**src/rtl/traffic_timer.sv**
```systemverilog
// traffic_timer: prescaled restart timer (ts/tl flags) plus car-sensor sync/conditioner.
// Define TRAFFIC_TIMER_DEBOUNCE_EN to debounce c over DEB_CYCLES stable cycles.
module traffic_timer #(
    parameter int PRESCALE    = 1000,
    parameter int SHORT_TICKS = 5,
    parameter int LONG_TICKS  = 30,
    parameter int CNT_W       = 8,
    parameter int DEB_CYCLES  = 4
) (
    input  logic             clk,
    input  logic             rst,
    input  logic             st,
    input  logic             car_raw,
    output logic             ts,
    output logic             tl,
    output logic             c,
    output logic [CNT_W-1:0] tick_cnt
);

    localparam int PW = (PRESCALE > 1) ? $clog2(PRESCALE) : 1;
    localparam logic [PW-1:0]    PRE_MAX = PW'(PRESCALE - 1);
    localparam logic [CNT_W-1:0] SHORT   = CNT_W'(SHORT_TICKS);
    localparam logic [CNT_W-1:0] LONG    = CNT_W'(LONG_TICKS);

    if (PRESCALE < 1 || SHORT_TICKS < 1 || DEB_CYCLES < 1 ||
        LONG_TICKS <= SHORT_TICKS || LONG_TICKS >= (1 << CNT_W)) begin : g_bad_cfg
        $error("traffic_timer: illegal parameter combination");
    end

    logic [PW-1:0]    pre;
    logic             sat;
    logic             tick;
    logic [CNT_W-1:0] cnt_nxt;
    logic             sync1;
    logic             sync2;

    assign sat  = (tick_cnt == LONG);
    assign tick = !sat && (pre == PRE_MAX);

    always_comb begin
        cnt_nxt = tick_cnt;
        if (st)
            cnt_nxt = '0;
        else if (tick)
            cnt_nxt = tick_cnt + 1'b1;
    end

    // Prescaler parks at 0 once saturated, so no ticks are issued.
    always_ff @(posedge clk or negedge rst) begin
        if (!rst) begin
            pre      <= '0;
            tick_cnt <= '0;
            ts       <= 1'b0;
            tl       <= 1'b0;
        end else begin
            if (st || sat || tick)
                pre <= '0;
            else
                pre <= pre + 1'b1;
            tick_cnt <= cnt_nxt;
            ts       <= (cnt_nxt >= SHORT);
            tl       <= (cnt_nxt >= LONG);
        end
    end

    always_ff @(posedge clk or negedge rst) begin
        if (!rst) begin
            sync1 <= 1'b0;
            sync2 <= 1'b0;
        end else begin
            sync1 <= car_raw;
            sync2 <= sync1;
        end
    end

`ifdef TRAFFIC_TIMER_DEBOUNCE_EN
    localparam int DW = $clog2(DEB_CYCLES + 1);
    localparam logic [DW-1:0] DEB_LAST = DW'(DEB_CYCLES - 1);

    logic [DW-1:0] deb;

    // Counts consecutive cycles the synced input disagrees with c.
    always_ff @(posedge clk or negedge rst) begin
        if (!rst) begin
            deb <= '0;
            c   <= 1'b0;
        end else if (sync2 == c) begin
            deb <= '0;
        end else if (deb == DEB_LAST) begin
            deb <= '0;
            c   <= ~c;
        end else begin
            deb <= deb + 1'b1;
        end
    end
`else
    always_ff @(posedge clk or negedge rst) begin
        if (!rst)
            c <= 1'b0;
        else
            c <= sync2;
    end
`endif

endmodule

```
**config.mk**
```make
export PLATFORM = asap7
export DESIGN_NAME = traffic_timer
export DESIGN_NICKNAME = d
export VERILOG_FILES = /design/src/rtl/traffic_timer.sv
export SDC_FILE = /design/constraint.sdc
export NUM_CORES = 1
export LEC_CHECK = 0
export BUFFER_PORTS_ARGS = -buffer_cell BUFx4_ASAP7_75t_R
export CORE_MARGIN = 1
export CORE_UTILIZATION = 52
export CORNER = BC
export CTS_CLUSTER_DIAMETER = 8
export CTS_CLUSTER_SIZE = 40
export DETAILED_ROUTE_END_ITERATION = 10
export HOLD_SLACK_MARGIN = 5.0
export PLACE_DENSITY_LB_ADDON = 0.12
export SLEW_MARGIN = 15
export SYNTH_ARGS = -nofsm -noshare
export SYNTH_HDL_FRONTEND = slang
export SYNTH_SLANG_ARGS = --single-unit
```
**constraint.sdc**
```tcl
# times in ps, capacitances in fF
create_clock -name clk -period 225 [get_ports clk]
set_input_delay 11.25 -clock clk [delete_from_list [all_inputs] [get_ports clk]]
set_output_delay 11.25 -clock clk [all_outputs]
set_load 1 [all_outputs]
```
Word-level counts from Yosys, hierarchy flattened

Index checks and enable logic that the tools add are counted.

Register bits: 23
Word-level logic and storage cells: 20
Output and inout port bits: 11

Equality and inequality tests: 2
Add/subtract/negate cells: 2
Multiplexer cells: 3
Reductions and logical operators: 4
$lt $le $gt $ge: 2

Operator list:

| kind                                                | count |
|---|---|
| 2-to-1 mux 8 bit                                    | 2 |
| adder 10 x 1 -> 10 bit, second input constant       | 1 |
| == test 10 bit, second input constant               | 1 |
| 2-to-1 mux 10 bit                                   | 1 |
| adder 8 x 1 -> 8 bit, second input constant         | 1 |
| == test 8 x 5 -> 1 bit, second input constant       | 1 |
| >= comparator 8 x 3 -> 1 bit, second input constant | 1 |
| >= comparator 8 x 5 -> 1 bit, second input constant | 1 |
| logical OR 1 bit                                    | 2 |
| logical AND 1 bit                                   | 1 |
| zero test 1 bit                                     | 1 |

Longest topological paths before layout

Gate-level depths: netlist of run 1.

Depth after elaboration: 6
Mapped depth: 7
Gate-level depth less buffers: 5

Worst setup path after synthesis of run 1

Ideal clock, no wire load.

Path type: flip-flop to flip-flop
Start: reg pre[0]
End: reg ts
Period minus slack after synthesis: 223.1 ps
Setup time: 5.6 ps
Stages on the path, launching flop included: 7
Path slack: 1.9 ps
Data arrival time: 217.5 ps
Path through: DFFASRHQNx1 OR3x2 OR5x1 BUFx6f OR5x1 OA211x2 OR3x2

Longest elaborated chain between the ends: 5

Ends and longest elaborated chain:

| what                         | line | RTL |
|---|---|---|
| from (decl)                  | 30   | `logic [PW-1:0] pre;` |
| from (signal assigned)       | 59   | `pre <= pre + 1'b1;` |
| == test 10 bit               | 38   | `assign tick = !sat && (pre == PRE_MAX);` |
| logical AND 1 bit            | 38   |  |
| 2-to-1 mux 8 bit             | 44   | `else if (tick)` |
| 2-to-1 mux 8 bit             | 42   | `if (st)` |
| >= comparator 8 x 3 -> 1 bit | 61   | `ts <= (cnt_nxt >= SHORT);` |
| to (signal assigned)         | 61   |  |
| to (decl)                    | 14   | `output logic ts,` |

Every way passes these cells.

Final worst setup path of run 1

Start: reg pre[7]
End: reg ts

The elaborated chain is that of the path after synthesis.

==> flow_metrics.env, run 1 <==
export IMPL_dr_pass1_iters=2
export IMPL_synth_seq_cells=23
export IMPL_slowest_stage="DFFASRHQNx1"
export IMPL_port_buffers=14
export IMPL_synth_cells=116
export IMPL_crit_family="simple AND/OR/NAND/NOR gates"
export IMPL_fillers=165
export IMPL_timing_rr_start="pre[7]"
export IMPL_critPathMaxStageDelay_ps=50
export IMPL_antennaDiodeCount=0
export IMPL_grt_first_pass_wirelength_um=492
export IMPL_globalRouteOverflowTotal=0
export IMPL_irDropWorstVdd_mv=5.669
export IMPL_hpwl_um=213.9
export IMPL_fin_setup_tns_ps=0
export IMPL_drive_above_1_share_pct=38.69
export IMPL_reg2reg_to="ts"
export IMPL_synth_cell_types=24
export IMPL_dp_cells=198
export IMPL_htreeDepth=1
export IMPL_relSlewSlack_pct=77.59
export IMPL_arrival_ps=254
export IMPL_clock_sinks=23
export IMPL_layout_common_cells="23 x DFFASRHQNx1, 23 x TIEHIx1, 16 x INVx1"
export IMPL_final_util_pct=69.14
export IMPL_rsz0062_at_grt="no"
export IMPL_finalSetupViolCount=0
export IMPL_wl_per_cell_um=1.357
export IMPL_wl_m2_um=108
export IMPL_ant_nets=0
export IMPL_synth_area_sq_um=17.39
export IMPL_hold_path_class="in2reg"
export IMPL_critPathKind="reg2reg"
export IMPL_cp_max_fo=6
export IMPL_core_sq_um=32.46
export IMPL_slew_violations=0
export IMPL_ios=15
export IMPL_drt_iter0_markers=28
export IMPL_critPathRequiredTime_ps=259
export IMPL_p_total_mw=0.2132
export IMPL_viasPerCell=5.814
export IMPL_synth_area_per_cell_sq_um=0.1499
export IMPL_grt_max_degree=24
export IMPL_dieArea_sq_um=60.58
export IMPL_p_per_area_mw_per_mm2=9500
export IMPL_ff2ff_path_depth=5
export IMPL_clkLatencyLatePin_ps=36
export IMPL_grtUsageTotal_pct=6.317
export IMPL_yosysWarnings=1
export IMPL_route_m3_wl_um=140
export IMPL_r2r_slack_ps=5
export IMPL_vias=1221
export IMPL_drc=0
export IMPL_totalWireLength_um=285
export IMPL_crit_path_end_kind="flip-flop"
export IMPL_fmax_ghz=4.543
export IMPL_fin_skew_ps=3.248
export IMPL_syn2layout_area_growth_pct=29.00
export IMPL_cts_clk_slew_worst_paths_ps=29
export IMPL_min_period_ps=220.1
export IMPL_outcome="finished, final reports clean"
export IMPL_cts_made_buffers=3
export IMPL_initial_core_util_pct=53.59
export IMPL_layout_nets=173
export IMPL_cp_endpoint="ts"
export IMPL_dpl_instance_area_sq_um=21.39
export IMPL_stdcell_count=210
export IMPL_cp_start_kind="flip-flop"
export IMPL_startpoint="pre[7]"
export IMPL_path_cells="OR4x1 > OR5x1 > OR5x1 > OA211x2 > OR3x2"
export IMPL_final_area_sq_um=22.44
export IMPL_worst_path_buf_inv=0
export IMPL_die_h_um=7.783
export IMPL_gp_congestion=0.5001
export IMPL_wl_m4_um=29
export IMPL_hold_violations=0
export IMPL_worstMarginPinSlew_ps=71.73
export IMPL_power_leakage_nw=11.99
export IMPL_grt_pass1_vias=1151
export IMPL_die_w_um=7.783
export IMPL_yosysSeqAreaShare_pct=50.13
export IMPL_rows=21
export IMPL_cts_tree="done"
export IMPL_min_period_over_period_pct=97.84
export IMPL_clockRootBuffer="BUFx2"
export IMPL_maxCapViolations=0
export IMPL_cp_num_cells=5
export IMPL_clk_path_buf_depth=2
export IMPL_timing_critical_path_mode_cell="OR5x1"
-- registers in the layout, summed over array words and instances, names as in the netlist --
name	cells
tl	1
sync2	1
sync1	1
c	1
tick_cnt	8
pre	10
ts	1
-- through the flow --
stage,setup slack [ps],hold slack (ps)
after detailed placement,8.933,17.58
after global routing,1.329,5.686
after global placement,12.18,17.61
after floorplan,1.870,-5.654
after CTS,3.824,6.386
final,4.862,6.244
-- Yosys cell counts, drive strengths merged --
cell / instances / share of area, %
AND2: 10 / 5.0
AND3: 9 / 4.5
AND4: 1 / 0.59
AND5: 1 / 0.67
AO21: 1 / 0.50
AOI21: 2 / 1.3
BUF: 7 / 3.4
DFFASRHQN: 23 / 50
INV: 17 / 4.4
NAND2: 4 / 2.0
NOR2: 3 / 1.5
OA211: 3 / 2.0
OAI21: 8 / 5.4
OR2: 1 / 0.50
OR3: 8 / 4.8
OR4: 4 / 2.3
OR5: 5 / 3.4
TIEHI: 1 / 0.25
XNOR2: 6 / 5.5
XOR2: 2 / 1.8
-- routing by layer --
layer	vias to the layer above	global-route usage, %	part of all wire (%)
M1	465	-	-
M2	662	14.66	38
M3	82	12.50	49
M4	12	2.101	10
M5	0	1.817	2.5
M6	0	0	0
M7	-	0	0
-- power breakdown --
group          total [mW]  switching [mW]  internal (mW)
clock              0.0955          0.0471         0.0484
combinational      0.0234          0.0134         0.0100
sequential         0.0943         0.00125         0.0930
-- worst min path at each step --
| stage | startpoint | slack (ps) | depth (start not counted) | to |
|---|---|---|---|---|
| global placement | car_raw | 18 | 1 | sync1 |
| finish | st | 6 | 4 | tick_cnt[5] |
| floorplan | rst | -6 | 0 | c |
| detailed placement | car_raw | 18 | 1 | sync1 |
| CTS | st | 6 | 4 | tick_cnt[5] |
| global route | st | 6 | 4 | tick_cnt[5] |
-- kinds of logic after synthesis --
logic type             after synthesis  share of synthesized area (%)
other                                1                         0.2515
AO/OA/AOI/OAI                       14                          9.220
AND/OR/NAND/NOR                     46                          25.31
flip-flops                          23                          50.13
XOR/XNOR                             8                          7.376
buffers and inverters               24                          7.712
-- worst reg2reg max path, stage delays in order (launching register included) --
cell         delay [ps]
DFFASRHQNx1          50
OR4x1                30
OR5x1                48
OR5x1                40
OA211x2              26
OR3x2                23
-- area by class of cell --
cell class              instances  area [sq um]  area share (%)
clock buffers                   4        0.4520           2.014
inverters                      17        0.7582           3.379
multi-input cells              68         7.290           32.49
flip-flops and latches         23         8.719           38.86
well taps                      42         1.225           5.458
tie cells                      23         1.006           4.483
repair buffers                 33         2.989           13.32
-- timing repair --
action | 4_1_cts | 5_1_grt
hold buffers | 7 | 0
setup endpoints to repair | 0 | 1
setup buffers | 0 | 1
endpoints found under the hold margin | 27 | 0
gates resized for setup | 0 | 0
Power figures use the tool's default switching activity.
==> run 2, diff against run 1 <==
Settings changed: CELL_PAD_IN_SITES_DETAIL_PLACEMENT set to 0, CELL_PAD_IN_SITES_GLOBAL_PLACEMENT set to 1, CORE_UTILIZATION 52 to 40.
==> run 2 against run 1 <==
  * Sequential share of layout area fell by 0.45 points
  * Combinational power rose by 2%
  * Utilization fell by 16 points
  * Global-route usage down 1.2 points
  * Largest power group unchanged
  * Largest cell class unchanged
==> flow_metrics.env, run 2 (synthesis results as in run 1) <==
export IMPL_dieArea_sq_um=73.86
export IMPL_dr_pass1_iters=2
export IMPL_worstMarginPinSlew_ps=78.32
export IMPL_fmax_ghz=4.533
export IMPL_maxCapViolations=0
export IMPL_relSlewSlack_pct=75.53
export IMPL_p_per_area_mw_per_mm2=9504
export IMPL_rsz0062_at_grt="no"
export IMPL_p_total_mw=0.2158
export IMPL_critPathRequiredTime_ps=259
export IMPL_totalWireLength_um=305
export IMPL_cts_tree="done"
export IMPL_syn2layout_area_growth_pct=30.51
export IMPL_min_period_over_period_pct=98.05
export IMPL_wl_per_cell_um=1.406
export IMPL_post_place_ws_ps=0.01570
export IMPL_grt_pass1_vias=1092
export IMPL_fin_setup_tns_ps=0
export IMPL_power_leakage_nw=12.08
export IMPL_min_period_ps=220.6
export IMPL_reg_largest_list="pre (10), tick_cnt (8)"
export IMPL_cts_clk_slew_worst_paths_ps=30
export IMPL_rows=24
export IMPL_pwr_share_seq_pct=43.7
export IMPL_power_internal_mw=0.1518
export IMPL_outcome="finished, final reports clean"
export IMPL_vias=1189
export IMPL_power_share_combinational_pct=11.0
export IMPL_core_sq_um=42.34
export IMPL_cp_max_fo=7
export IMPL_arrival_ps=255
export IMPL_critPathKind="reg2reg"
export IMPL_ios=15
export IMPL_clock_sinks=23
export IMPL_cp_start_kind="flip-flop"
export IMPL_port_buffers=14
export IMPL_switching_share_pct=29.64
export IMPL_hold_path_class="in2async"
export IMPL_drt_iter0_markers=20
export IMPL_layout_common_cells="23 x DFFASRHQNx1, 23 x TIEHIx1, 16 x INVx1"
export IMPL_hpwl_um=232.4
export IMPL_layout_nets=174
export IMPL_p_sw_mw=0.06396
export IMPL_antennaDiodeCount=0
export IMPL_grt_first_pass_wirelength_um=495
export IMPL_gp_congestion=0.5064
export IMPL_ant_nets=0
export IMPL_crit_path_end_kind="flip-flop"
export IMPL_clkLatencyLatePin_ps=36
export IMPL_largest_reg_flops=10
export IMPL_clockRootBuffer="BUFx2"
export IMPL_hold_ws_ps=7.725
export IMPL_slew_violations=0
export IMPL_cts_made_buffers=3
export IMPL_htreeDepth=1
export IMPL_initial_core_util_pct=41.08
export IMPL_clk_path_buf_depth=2
export IMPL_hold_violations=0
export IMPL_viasPerCell=5.479
export IMPL_startpoint="pre[5]"
export IMPL_wl_m2_um=142
export IMPL_grt_max_degree=24
export IMPL_irDropWorstVdd_mv=2.064
export IMPL_fin_skew_ps=3.336
export IMPL_top_register="pre"
export IMPL_drc=0
export IMPL_die_h_um=8.594
export IMPL_fin_ws_ps=4.382
export IMPL_die_w_um=8.594
export IMPL_finalSetupViolCount=0
export IMPL_timing_rr_start="pre[5]"
export IMPL_final_util_pct=53.62
export IMPL_globalRouteOverflowTotal=0
export IMPL_route_m3_wl_um=141
export IMPL_drive_above_1_share_pct=39.64
export IMPL_power_frac_clock_pct=45.3
export IMPL_wl_m4_um=15
export IMPL_grtUsageTotal_pct=5.117
[run 2: power groups by stage]
stage               sequential [mW]  clock (mW)  combinational, mW
floorplan                    0.0984           0             0.0109
detailed placement           0.0974           0             0.0208
global route                 0.0945       0.102             0.0252
global placement             0.0973           0             0.0207
finish                       0.0943      0.0976             0.0238
CTS                          0.0944      0.0990             0.0234
[run 2: per-layer routing]
layer | vias up | share of wire, % | global-route usage, %
M2 | 678 | 47 | 12.59
M3 | 37 | 46 | 9.367
M6 | 0 | 0 | 0
M5 | 0 | 1.6 | 1.437
M7 | - | 0 | 0
M4 | 7 | 4.9 | 1.536
M1 | 467 | - | -
[run 2: what timing repair did]
item,CTS,global route
hold buffers,7,1
cloned,0,0
resized for setup,1,0
setup buffers,0,1
hold endpoints to repair,27,1
endpoints found under the setup margin,2,1
pin swaps,1,1
[run 2: path summary, 6_finish.rpt]
| path | end | depth (start not counted) | slack [ps] |
|---|---|---|---|
| setup / recovery | ts | 5 | 4 |
| hold / removal | tick_cnt[4] | 3 | 8 |
| setup reg to reg | ts | 5 | 4 |
| hold reg to reg | c | 1 | 33 |
| max in group asynchronous | pre[8] | 3 | 197 |
| min in group clk | sync1 | 4 | 12 |
[run 2: cell type report]
cell class	instances	area [sq um]
sequential	23	8.719
inverter	17	0.7582
tie	23	1.006
fill	246	19.64
clock buffer	4	0.4520
multi-input combinational	68	7.305
tap	48	1.400
timing repair buffer	34	3.062
[run 2: worst max-delay path: stages (launching register included)]
cell         delay [ps]
DFFASRHQNx1          56
OR4x1                31
OR5x2                43
OR5x1                39
OA211x2              26
OR3x2                23
[run 2: metrics by stage]
stage / std cells / area, sq um
global route: 217 / 22.70
global placement: 204 / 21.56
finish: 217 / 22.70
CTS: 215 / 22.54
detailed placement: 204 / 21.56
floorplan: 138 / 18.36
